`config.mk`:
```
export PLATFORM = asap7
export DESIGN_NAME = counter_mode_decoder
export DESIGN_NICKNAME = d
export VERILOG_FILES = /design/src/rtl/counter_mode_decoder.sv
export SDC_FILE = /design/constraint.sdc
export NUM_CORES = 1
export LEC_CHECK = 0
export ABC_AREA = 1
export BUFFER_PORTS_ARGS = -buffer_cell BUFx3_ASAP7_75t_R
export CAP_MARGIN = 0
export CORE_MARGIN = 1
export CORE_UTILIZATION = 53
export CORNER = TC
export CTS_CLUSTER_DIAMETER = 10
export DETAILED_ROUTE_END_ITERATION = 10
export PLACE_DENSITY = 0.83
export REMOVE_ABC_BUFFERS = 1
export SLEW_MARGIN = 20
export SYNTH_ARGS = -nofsm -noshare
export SYNTH_HDL_FRONTEND = slang
export SYNTH_SLANG_ARGS = --single-unit
```
`constraint.sdc`:
```
# times in ps, capacitances in fF
create_clock -name clk -period 770 [get_ports clk]
set_input_delay 38.5 -clock clk [delete_from_list [all_inputs] [get_ports clk]]
set_output_delay 38.5 -clock clk [all_outputs]
set_load 5 [all_outputs]
```
`src/rtl/counter_mode_decoder.sv`:
```
// counter_mode_decoder: recovers step/direction of an up/down counter from its sampled output.
// Latency: outputs are registered and reflect samples taken up to the last rising clk edge.
// Backpressure: none; sample=0 holds all state and clears the err/mode_change pulses.
//
// Optional feature macro: COUNTER_MODE_DECODER_MODE_CHANGE_EN
//   When it is defined, a legal but different delta seen while locked switches
//   the mode in place and pulses mode_change instead of raising err.
//
// Ports:
//   clk, nrst          clock (rising edge), asynchronous active-low reset
//   sample, count      count is valid when sample=1
//   step, down         recovered mode (step: 0 = by 1, 1 = by 2; down: 1 = counting down)
//   locked             step/down are trusted
//   err                one-cycle pulse on a sequence violation while locked
//   mode_change        one-cycle pulse on an in-place mode switch (optional feature)
//   err_cnt            saturating count of err pulses
module counter_mode_decoder #(
  parameter int WIDTH  = 4,
  parameter int LOCK_N = 3,
  parameter int ERR_W  = 8
) (
  input  logic             clk,
  input  logic             nrst,
  input  logic             sample,
  input  logic [WIDTH-1:0] count,
  output logic             step,
  output logic             down,
  output logic             locked,
  output logic             err,
  output logic             mode_change,
  output logic [ERR_W-1:0] err_cnt
);

  typedef enum logic [1:0] {EMPTY, ACQ, LOCKED} state_t;

  localparam int RUN_W = $clog2(LOCK_N + 1);
  localparam logic [WIDTH-1:0] UP1 = WIDTH'(1);
  localparam logic [WIDTH-1:0] UP2 = WIDTH'(2);
  localparam logic [WIDTH-1:0] DN1 = '1;
  localparam logic [WIDTH-1:0] DN2 = DN1 - UP1;

  state_t           state_q;
  logic [WIDTH-1:0] prev_q;
  logic             cand_vld_q;
  logic [1:0]       cand_q;      // {step, down}
  logic [RUN_W-1:0] run_q;
  logic             step_q;
  logic             down_q;
  logic             locked_q;
  logic             err_q;
  logic             mc_q;
  logic [ERR_W-1:0] err_cnt_q;

  logic [WIDTH-1:0] delta;
  logic             legal;
  logic [1:0]       code;        // {step, down} implied by delta
  logic [RUN_W-1:0] run_d;       // run length after this delta while acquiring

  // Subtraction wraps naturally, so counter roll-over is just another legal delta.
  always_comb begin
    delta = count - prev_q;
    legal = 1'b1;
    code  = 2'b00;
    case (delta)
      UP1:     code = 2'b00;
      UP2:     code = 2'b10;
      DN1:     code = 2'b01;
      DN2:     code = 2'b11;
      default: legal = 1'b0;
    endcase
    if (cand_vld_q && cand_q == code) run_d = run_q + RUN_W'(1);
    else                              run_d = RUN_W'(1);
  end

  always_ff @(posedge clk or negedge nrst) begin
    if (!nrst) begin
      state_q    <= EMPTY;
      prev_q     <= '0;
      cand_vld_q <= 1'b0;
      cand_q     <= 2'b00;
      run_q      <= '0;
      step_q     <= 1'b0;
      down_q     <= 1'b0;
      locked_q   <= 1'b0;
      err_q      <= 1'b0;
      mc_q       <= 1'b0;
      err_cnt_q  <= '0;
    end else begin
      err_q <= 1'b0;
      mc_q  <= 1'b0;
      if (sample) begin
        prev_q <= count;
        case (state_q)
          EMPTY: begin
            state_q    <= ACQ;
            cand_vld_q <= 1'b0;
            run_q      <= '0;
          end
          ACQ: begin
            if (!legal) begin
              cand_vld_q <= 1'b0;
              run_q      <= '0;
            end else begin
              cand_vld_q <= 1'b1;
              cand_q     <= code;
              run_q      <= run_d;
              if (run_d == RUN_W'(LOCK_N)) begin
                state_q  <= LOCKED;
                step_q   <= code[1];
                down_q   <= code[0];
                locked_q <= 1'b1;
              end
            end
          end
          LOCKED: begin
            if (legal && code == {step_q, down_q}) begin
              // consistent with the locked mode: nothing to do
            end
`ifdef COUNTER_MODE_DECODER_MODE_CHANGE_EN
            else if (legal) begin
              step_q <= code[1];
              down_q <= code[0];
              mc_q   <= 1'b1;
            end
`endif
            else begin
              // Drop lock but keep step/down; a legal delta seeds the new run.
              err_q      <= 1'b1;
              locked_q   <= 1'b0;
              state_q    <= ACQ;
              cand_vld_q <= legal;
              cand_q     <= code;
              run_q      <= legal ? RUN_W'(1) : '0;
              if (err_cnt_q != '1) err_cnt_q <= err_cnt_q + 1'b1;
            end
          end
          default: state_q <= EMPTY;
        endcase
      end
    end
  end

  assign step        = step_q;
  assign down        = down_q;
  assign locked      = locked_q;
  assign err         = err_q;
  assign mode_change = mc_q;
  assign err_cnt     = err_cnt_q;

endmodule

```
==> results of run 1 <==
[cell usage after synthesis, drive strengths merged]
library cell,number,area [sq um]
FA,1,0.204
NOR3,2,0.321
XNOR2,2,0.321
OAI21,17,1.98
OAI22,1,0.146
TIEHI,1,0.0437
OR3,1,0.0875
NAND2,37,3.30
NOR2,24,2.33
INV,32,1.49
AND2,5,0.437
AOI21,15,1.75
DFFASRHQN,23,8.72
XOR2,16,2.58
NAND3,11,1.76
TIELO,1,0.0437
AO21,8,0.700
BUF,5,0.423
OA21,2,0.204
OR2,2,0.175
[per-stage QoR]
stage,power (W),worst slack [ps],instances,cell area (sq um)
2_1_floorplan,0.000117,325,223,27.6
3_3_place_gp,0.000130,296,293,30.6
3_5_place_dp,0.000131,288,293,30.6
4_1_cts,0.000146,290,298,31.0
5_1_grt,0.000151,262,299,31.1
6_report,0.000145,291,299,31.1
[area by class of cell]
| type | count | area (sq um) |
|---|---|---|
| multi-input cells | 144 | 16.3 |
| fillers | 282 | 18.6 |
| flip-flops and latches | 23 | 8.72 |
| inverters | 32 | 1.49 |
| well taps | 52 | 1.52 |
| tie cells | 24 | 1.05 |
| clock buffers | 4 | 0.292 |
| repair buffers | 20 | 1.72 |
[kinds of logic (layout without fill, tap and decap cells)]
kind of cell    Yosys count  count (layout)
compound gates           43              43
xor+xnor                 18              18
fa+ha+maj                 1               1
buf+inv                  37              56
flops                    23              23
other cells               2              24
simple gates             82              82
[final timing paths]
kind | start | endpoint | slack [ps]
worst max-delay path | prev_q[1] | err_cnt[3] | 291
worst min-delay path | count[3] | prev_q[3] | 5
worst max register to register | prev_q[1] | err_cnt[3] | 291
worst min register to register | locked | locked | 56
max in group asynchronous | nrst | err_cnt[3] | 726
min in group asynchronous | nrst | down | 16
[flip-flops by register name, indices dropped and copies added (netlist names)]
signal	count
run_q	2
state_q	2
err	1
cand_q	2
prev_q	4
err_cnt	8
cand_vld_q	1
down	1
step	1
locked	1
[layout by cell type, fill, tap and decap left out, types with 4 or more instances in the layout]
master,instances
NAND2x1,36
INVx1,26
DFFASRHQNx1,23
TIEHIx1,23
NOR2x1,20
BUFx3,18
OAI21x1,17
AOI21x1,15
XOR2x2,15
NAND3x1,11
AO21x1,8
INVx2,6
BUFx2,6
AND2x2,5
NOR2x2,4
[routing by layer]
metal	vias up	part of all wire	global-route usage
M3	77	0.52	0.126
M7	-	0	0
M2	938	0.37	0.138
M5	0	0.034	0.0265
M6	0	0	0
M4	14	0.079	0.0172
M1	690	-	-
[report_power, final]
group	switching, W	internal (W)	leakage [nW]
logic	0.0000506	0.0000318	17.7
registers	0.00000905	0.0000381	3.76
clock network	0.0000105	0.00000532	0.273
[what timing repair did]
action                                 CTS  global route
setup buffers                            0             0
hold buffers                             1             1
endpoints found under the hold margin   23             4
==> impl_metrics.env, run 1 <==
export IMPL_drc_errors=0
export IMPL_min_period_over_period=0.622
export IMPL_worstPathArrival_ps=513
export IMPL_finalSetupViolCount=0
export IMPL_wl_m2_um=149
export IMPL_ys_seq_elements=23
export IMPL_hpwl_um=334
export IMPL_first_iter_violations=17
export IMPL_grt_pass1_vias=1629
export IMPL_post_route_min_period_ps=479
export IMPL_clock_sinks=23
export IMPL_synthDistinctLibCells=26
export IMPL_critPathBufInv=2
export IMPL_worstSetupPathDepth=11
export IMPL_synth_cells=206
export IMPL_port_buffers=18
export IMPL_dieArea_sq_um=83.5
export IMPL_yosys_warnings=1
export IMPL_slew_headroom=0.627
export IMPL_firstDrtPassIters=2
export IMPL_drive_above_1_share=0.247
export IMPL_clockRootBuffer="BUFx2"
export IMPL_hold_class="in -> reg"
export IMPL_p_per_area_nw_per_um2=4680
export IMPL_critPathTopFamily="simple AND/OR/NAND/NOR gates"
export IMPL_via_per_inst=5.75
export IMPL_slowest_delay_ps=102
export IMPL_fp_dieW_um=9.14
export IMPL_critPathLaunchType="flip-flop"
export IMPL_syn_area_sq_um=27.0
export IMPL_area_delta_synth_final_pct=15.1
export IMPL_syn_avg_cell_area_sq_um=0.131
export IMPL_worstPathCellList="INVx1 > FAx1 > INVx1 > NOR2x2 > NOR2x1 > OAI21x1 > NOR2x2 > NOR2x2 > NAND2x2 > NAND2x1 > NAND2x1"
export IMPL_synthAdderAreaFrac=0.00756
export IMPL_nNetsFinal=256
export IMPL_ant_nets=0
export IMPL_grt_first_pass_wirelength_um=700
export IMPL_synth_comb_area_leader="simple AND/OR/NAND/NOR gates"
export IMPL_holdPathStages=2
export IMPL_cts_resized=0
export IMPL_worst_pin_slew_ps=119
export IMPL_wl_m4_um=32
export IMPL_insertion_delay_ps=49
export IMPL_ir_drop_uv=1030
export IMPL_fin_setup_tns_ps=0
export IMPL_ios=20
export IMPL_antennaDiodeCount=0
export IMPL_synth_compound_area_frac=0.177
export IMPL_fp_dieH_um=9.14
export IMPL_rsz0062_at_grt="false"
export IMPL_wl_m3_um=211
export IMPL_final_util=0.626
export IMPL_wl_per_cell_um=1.36
export IMPL_htree_levels=1
export IMPL_fmax_ghz=2.09
export IMPL_gp_congestion=0.521
export IMPL_grt_use_total=0.0632
export IMPL_cts_tree="built"
export IMPL_cp_end_kind="flip-flop"
export IMPL_synth_xor_area_share=0.107
export IMPL_slew_violations=0
export IMPL_r2r_cells=11
export IMPL_via_count=1719
export IMPL_final_setup_skew_ps=5.71
export IMPL_critPathRequiredTime_ps=804
export IMPL_slowest_stage="FAx1"
export IMPL_max_cap_violations=0
export IMPL_cts_inserted_buffers=3
export IMPL_overflow=0
export IMPL_clk_pin_slew_ps=37
export IMPL_synth_simple_area_share=0.311
export IMPL_rows=26
export IMPL_wirelength_um=407
export IMPL_synth_yosys_seq_area_share=0.323
export IMPL_critical_path_class="reg -> reg"
export IMPL_worstPathMaxFanout=9
export IMPL_p_leak_nw=21.7
export IMPL_critPathMostFrequentCell="NOR2x2"
export IMPL_status="completed"
export IMPL_clockBufferDepth=2
export IMPL_coreArea_sq_um=49.7
export IMPL_initial_utilization=0.544
export IMPL_final_hold_violation_count=0
export IMPL_grt_max_degree=24
export IMPL_hold_slack_ps=5.27
Power figures use the tool's default switching activity.
==> run 2, diff against run 1 <==
--- a/config.mk
+++ b/config.mk
@@ -5,7 +5,7 @@
 export SDC_FILE = /design/constraint.sdc
 export NUM_CORES = 1
 export LEC_CHECK = 0
-export ABC_AREA = 1
+export ABC_AREA = 0
 export BUFFER_PORTS_ARGS = -buffer_cell BUFx3_ASAP7_75t_R
 export CAP_MARGIN = 0
 export CORE_MARGIN = 1
@@ -13,7 +13,7 @@
 export CORNER = TC
 export CTS_CLUSTER_DIAMETER = 10
 export DETAILED_ROUTE_END_ITERATION = 10
-export PLACE_DENSITY = 0.83
+export PLACE_DENSITY = 0.87
 export REMOVE_ABC_BUFFERS = 1
 export SLEW_MARGIN = 20
 export SYNTH_ARGS = -nofsm -noshare
==> constraint.sdc (replaced) <==
# times in ps, capacitances in fF
create_clock -name clk -period 407 [get_ports clk]
set_input_delay 20.35 -clock clk [delete_from_list [all_inputs] [get_ports clk]]
set_output_delay 20.35 -clock clk [all_outputs]
set_load 5 [all_outputs]
==> run 2 against run 1 <==
  * The run now ends with negative setup slack unresolved
  * Critical path depth is 1 higher
  * Design area is 5.3% lower
  * Via count is 0.64% higher
  * Largest power group unchanged
==> impl_metrics.env, run 2 <==
export IMPL_post_route_min_period_ps=410
export IMPL_dp_slack_ps=-21.7
export IMPL_fin_setup_tns_ps=-2.93
export IMPL_cts_inserted_buffers=3
export IMPL_grt_pass1_vias=1582
export IMPL_via_per_inst=6.16
export IMPL_syn_area_sq_um=23.9
export IMPL_wirelength_um=406
export IMPL_slew_violations=0
export IMPL_ant_nets=0
export IMPL_clockBufferDepth=2
export IMPL_dieArea_sq_um=75.9
export IMPL_min_period_over_period=1.01
export IMPL_rows=24
export IMPL_synth_area_leader_cell="DFFASRHQNx1"
export IMPL_ir_drop_uv=2220
export IMPL_netlist_area_leader_share=0.365
export IMPL_critPathCapture="err_cnt[6]"
export IMPL_coreArea_sq_um=43.0
export IMPL_critPathLaunchType="flip-flop"
export IMPL_nNetsFinal=242
export IMPL_r2r_cells=12
export IMPL_antennaDiodeCount=0
export IMPL_wl_m2_um=151
export IMPL_final_setup_skew_ps=6.81
export IMPL_fp_dieH_um=8.71
export IMPL_setup_ws_ps=-2.93
export IMPL_initial_utilization=0.555
export IMPL_fp_dieW_um=8.71
export IMPL_synth_commonest_cells="INVx1 (25), DFFASRHQNx1 (23), XNOR2x2 (12)"
export IMPL_area_delta_synth_final_pct=23.4
export IMPL_dp_cells=267
export IMPL_wl_m3_um=197
export IMPL_largest_reg_flops=8
export IMPL_startpoint="prev_q[0]"
export IMPL_hold_slack_ps=4.29
export IMPL_p_per_area_nw_per_um2=7240
export IMPL_synth_cells=175
export IMPL_grt_max_degree=24
export IMPL_firstDrtPassIters=3
export IMPL_wl_per_cell_um=1.44
export IMPL_insertion_delay_ps=51
export IMPL_slew_headroom=0.696
export IMPL_timing_rr_end="err_cnt[6]"
export IMPL_cp_end_kind="flip-flop"
export IMPL_port_buffers=18
export IMPL_grt_use_total=0.0703
export IMPL_clockRootBuffer="BUFx2"
export IMPL_worst_pin_slew_ps=97.3
export IMPL_p_leak_nw=22.8
export IMPL_overflow=0
export IMPL_stdcell_area_sq_um=29.5
export IMPL_clock_sinks=23
export IMPL_grt_first_pass_wirelength_um=700
export IMPL_place_area_sq_um=28.2
export IMPL_max_cap_violations=0
export IMPL_finalSetupViolCount=1
export IMPL_status="finished, violations left"
export IMPL_final_common_cell="BUFx3"
export IMPL_synth_most_common_cell="INVx1"
export IMPL_clk_pin_slew_ps=43
export IMPL_first_iter_violations=54
export IMPL_violations="negative setup slack"
export IMPL_hpwl_um=318
export IMPL_fill_cells=212
export IMPL_htree_levels=1
export IMPL_ios=20
export IMPL_drc_errors=0
export IMPL_wl_m4_um=42
export IMPL_rr_startpoint="prev_q[0]"
export IMPL_critPathRequiredTime_ps=439
export IMPL_synth_area_leaders="DFFASRHQNx1 (37%), XNOR2x2 (8.1%), INVx1 (4.6%)"
export IMPL_synth_yosys_seq_area_share=0.365
export IMPL_gp_congestion=0.483
export IMPL_worstPathMaxFanout=4
export IMPL_hold_class="in -> async"
export IMPL_final_hold_violation_count=0
export IMPL_drive_above_1_share=0.373
export IMPL_cts_tree="built"
export IMPL_syn_avg_cell_area_sq_um=0.136
export IMPL_yosys_warnings=1
export IMPL_worstPathArrival_ps=442
export IMPL_critical_path_class="reg -> reg"
export IMPL_ys_seq_elements=23
export IMPL_fmax_ghz=2.44
export IMPL_synthArstFlopShare=1.00
export IMPL_synthDistinctLibCells=35
export IMPL_finalNonFillerCells=281
export IMPL_rsz0062_at_grt="true"
export IMPL_r2r_setup_slack_ps=-3
export IMPL_ys_flop_type="DFFASRHQNx1"
export IMPL_final_cell_mix="BUFx3 (28), INVx1 (23), DFFASRHQNx1 (23), TIEHIx1 (23), XNOR2x2 (12)"
export IMPL_via_count=1730
[run 2: where the power goes]
part           internal [W]  switching, W
Sequential        0.0000581    0.00000912
Combinational     0.0000521     0.0000552
Clock             0.0000179     0.0000208
Total              0.000128     0.0000852
[run 2: worst min-delay path by stage]
stage          cells after the start          to
5_1_grt                            3   prev_q[1]
6_report                           3  err_cnt[0]
4_1_cts                            3   prev_q[1]
3_5_place_dp                       1  err_cnt[4]
2_1_floorplan                      0   cand_q[0]
3_3_place_gp                       1  err_cnt[5]
[run 2: cell type report]
cell class | count | area, sq um | share of cell area
Multi-Input combinational cell | 119 | 13.5 | 0.457
Clock buffer | 4 | 0.423 | 0.0144
Tie cell | 24 | 1.05 | 0.0356
Tap cell | 48 | 1.40 | 0.0475
Timing Repair Buffer | 37 | 3.18 | 0.108
Inverter | 26 | 1.21 | 0.0411
Sequential cell | 23 | 8.72 | 0.296
[run 2: timing repair]
| item | CTS | global route |
|---|---|---|
| setup buffers | 2 | 0 |
| pin swaps | 7 | 9 |
| hold buffers | 8 | 0 |
| setup endpoints to repair | 6 | 5 |
| gates resized for setup | 1 | 2 |
| endpoints found under the hold margin | 26 | 0 |
[run 2: stage by stage]
step / utilization / power, W
6_report: 0.684 / 0.000213
5_1_grt: 0.684 / 0.000221
4_1_cts: 0.683 / 0.000212
3_5_place_dp: 0.655 / 0.000171
3_3_place_gp: 0.655 / 0.000170
2_1_floorplan: - / 0.000154
[run 2: cell families after synthesis]
kind of cell / count (synthesis) / share of synthesized area
AOI/OAI and AO/OA: 38 / 0.184
xor gates and xnor gates: 18 / 0.122
adders and majority gates: 1 / 0.00855
buffers and inverters: 31 / 0.0666
DFF: 23 / 0.365
other: 2 / 0.00367
and+or+nand+nor: 62 / 0.249
[run 2: metal layers]
metal / global-route usage / up-vias / part of all wire
M7: 0 / - / 0
M6: 0 / 0 / 0
M5: 0.0260 / 0 / 0.037
M4: 0.0189 / 15 / 0.10
M3: 0.135 / 103 / 0.49
M2: 0.163 / 936 / 0.37
M1: - / 676 / -
[run 2: worst max-delay path, stage by stage (launching register included)]
cell	delay (ps)
DFFASRHQNx1	71
NOR2x1	22
FAx1	45
BUFx3	25
XNOR2x2	35
AND3x1	17
AO32x1	35
NAND3x1	21
NOR2x2	14
OR3x2	40
INVx4	11
AND4x1	35
XNOR2x1	23
==> run 3, diff against run 2 <==
--- a/config.mk
+++ b/config.mk
@@ -13,7 +13,7 @@
 export CORNER = TC
 export CTS_CLUSTER_DIAMETER = 10
 export DETAILED_ROUTE_END_ITERATION = 10
-export PLACE_DENSITY = 0.87
+export PLACE_DENSITY = 0.84
 export REMOVE_ABC_BUFFERS = 1
 export SLEW_MARGIN = 20
 export SYNTH_ARGS = -nofsm -noshare
==> constraint.sdc (replaced) <==
# times in ps, capacitances in fF
create_clock -name clk -period 420 [get_ports clk]
set_input_delay 21 -clock clk [delete_from_list [all_inputs] [get_ports clk]]
set_output_delay 21 -clock clk [all_outputs]
set_load 5 [all_outputs]
==> run 3 against run 2 <==
  * The run still ends with negative setup slack unresolved
  * Clock power down 4%
  * Routed wire length shrank 1.5%
  * Die area did not move
  * Sequential share of layout area is 0.69 points higher
  * Combinational power shrank 7%
  * Worst setup slack improved by 2.2 ps
  * Clock skew is 2.2 ps lower
  * Sequential cell count stayed put
  * Final cell count fell by 2.5%
  * Maximum frequency decreased by 2.6%
  * Highest routed layer unchanged
  * First-iteration DRC count decreased by 5.6%
==> impl_metrics.env, run 3 (synthesis gave the netlist of run 2 again) <==
export IMPL_cts_inserted_buffers=3
export IMPL_slew_violations=0
export IMPL_gp_congestion=0.494
export IMPL_p_leak_nw=21.8
export IMPL_cp_end_kind="flip-flop"
export IMPL_wl_per_cell_um=1.46
export IMPL_overflow=0
export IMPL_worstPathArrival_ps=451
export IMPL_finalNonFillerCells=274
export IMPL_max_cap_violations=0
export IMPL_firstDrtPassIters=2
export IMPL_htree_levels=1
export IMPL_fmax_ghz=2.38
export IMPL_final_hold_violation_count=0
export IMPL_nNetsFinal=235
export IMPL_ant_nets=0
export IMPL_grt_first_pass_wirelength_um=674
export IMPL_critPathRequiredTime_ps=450
export IMPL_via_per_inst=6.08
export IMPL_area_delta_synth_final_pct=20.6
export IMPL_initial_utilization=0.555
export IMPL_grt_max_degree=24
export IMPL_dp_slack_ps=-4.99
export IMPL_gr_usage_m2=0.162
export IMPL_drc_errors=0
export IMPL_ios=20
export IMPL_port_buffers=18
export IMPL_use_m3=0.127
export IMPL_final_cell_mix="INVx1 (25), BUFx3 (24), DFFASRHQNx1 (23), TIEHIx1 (23), XNOR2x2 (12)"
export IMPL_rsz0062_at_grt="true"
export IMPL_p_per_area_nw_per_um2=7000
export IMPL_rows=24
export IMPL_insertion_delay_ps=49
export IMPL_ir_drop_uv=1840
export IMPL_grt_util_m4=0.0157
export IMPL_critical_path_class="reg -> reg"
export IMPL_hpwl_um=310
export IMPL_clockRootBuffer="BUFx2"
export IMPL_p_total_w=0.000202
export IMPL_grt_busiest_layer="M2"
export IMPL_first_iter_violations=51
export IMPL_status="finished, violations left"
export IMPL_fp_dieW_um=8.71
export IMPL_drive_above_1_share=0.345
export IMPL_final_common_cell="INVx1"
export IMPL_setup_ws_ps=-0.741
export IMPL_coreArea_sq_um=43.0
export IMPL_r2r_setup_slack_ps=-0.7
export IMPL_violations="negative setup slack"
export IMPL_cts_tree="built"
export IMPL_via_count=1666
export IMPL_grt_pass1_vias=1475
export IMPL_final_setup_skew_ps=4.64
export IMPL_antennaDiodeCount=0
export IMPL_worst_pin_slew_ps=101
export IMPL_slew_headroom=0.684
export IMPL_dieArea_sq_um=75.9
export IMPL_post_route_min_period_ps=421
export IMPL_hold_class="in -> reg"
export IMPL_largest_reg_flops=8
export IMPL_clock_sinks=23
export IMPL_wirelength_um=400
export IMPL_min_period_over_period=1.00
export IMPL_grt_use_total=0.0673
export IMPL_critPathLaunchType="flip-flop"
export IMPL_clockBufferDepth=2
export IMPL_worstPathMaxFanout=5
export IMPL_fp_dieH_um=8.71
export IMPL_finalSetupViolCount=1
export IMPL_dp_cells=263
export IMPL_clk_pin_slew_ps=39
## run 3: per-stage QoR
stage,cell area (sq um),setup TNS [ps],util,hold WS [ps]
floorplan,24.4,-58.9,-,-0.163
global placement,27.8,-1.09,0.647,29.6
detailed placement,27.8,-4.99,0.647,29.9
CTS,28.8,0,0.669,0.209
global route,28.8,-17.4,0.669,1.10
finish,28.8,-0.741,0.669,1.40
## run 3: power breakdown
part / switching (W) / leakage (nW) / internal, W
Clock: 0.0000197 / 0.512 / 0.0000174
Sequential: 0.00000899 / 3.79 / 0.0000563
Combinational: 0.0000517 / 17.5 / 0.0000475
## run 3: area by class of cell
type                            count  area (sq um)
Inverter                           26          1.18
Fill cell                         231          14.3
Clock buffer                        4         0.423
Tie cell                           24          1.05
Sequential cell                    23          8.72
Tap cell                           48          1.40
Timing Repair Buffer               30          2.54
Multi-Input combinational cell    119          13.5
## run 3: routing by layer
layer	up-vias	wire length, um	part of all wire
M1	661	-	-
M2	911	159	0.40
M3	79	196	0.49
M4	15	31	0.078
M5	0	13	0.033
M6	0	0	0
M7	-	0	0
## run 3: critical path: stages (launching register included)
cell         delay, ps
DFFASRHQNx1         68
INVx1               23
FAx1                50
BUFx3               27
XNOR2x2             36
AND3x1              17
AO32x1              34
NAND3x1             20
NOR2x2              16
OR3x2               42
INVx4               12
AND4x1              34
XNOR2x1             23
## run 3: what timing repair did
item                                   4_1_cts  5_1_grt
pin swaps                                    1        3
hold buffers                                 6        0
endpoints found under the hold margin       26        0
gates resized for setup                      0        0
setup endpoints to repair                    3        3
setup buffers                                1        0
## run 3: final timing paths
kind,from,end,cells after the start
worst max-delay path,prev_q[1],err_cnt[6],12
worst min-delay path,sample,prev_q[0],2
worst max register to register,prev_q[1],err_cnt[6],12
worst min register to register,cand_vld_q,cand_vld_q,1
max in group asynchronous,nrst,prev_q[2],3
min in group asynchronous,nrst,err_cnt[3],3
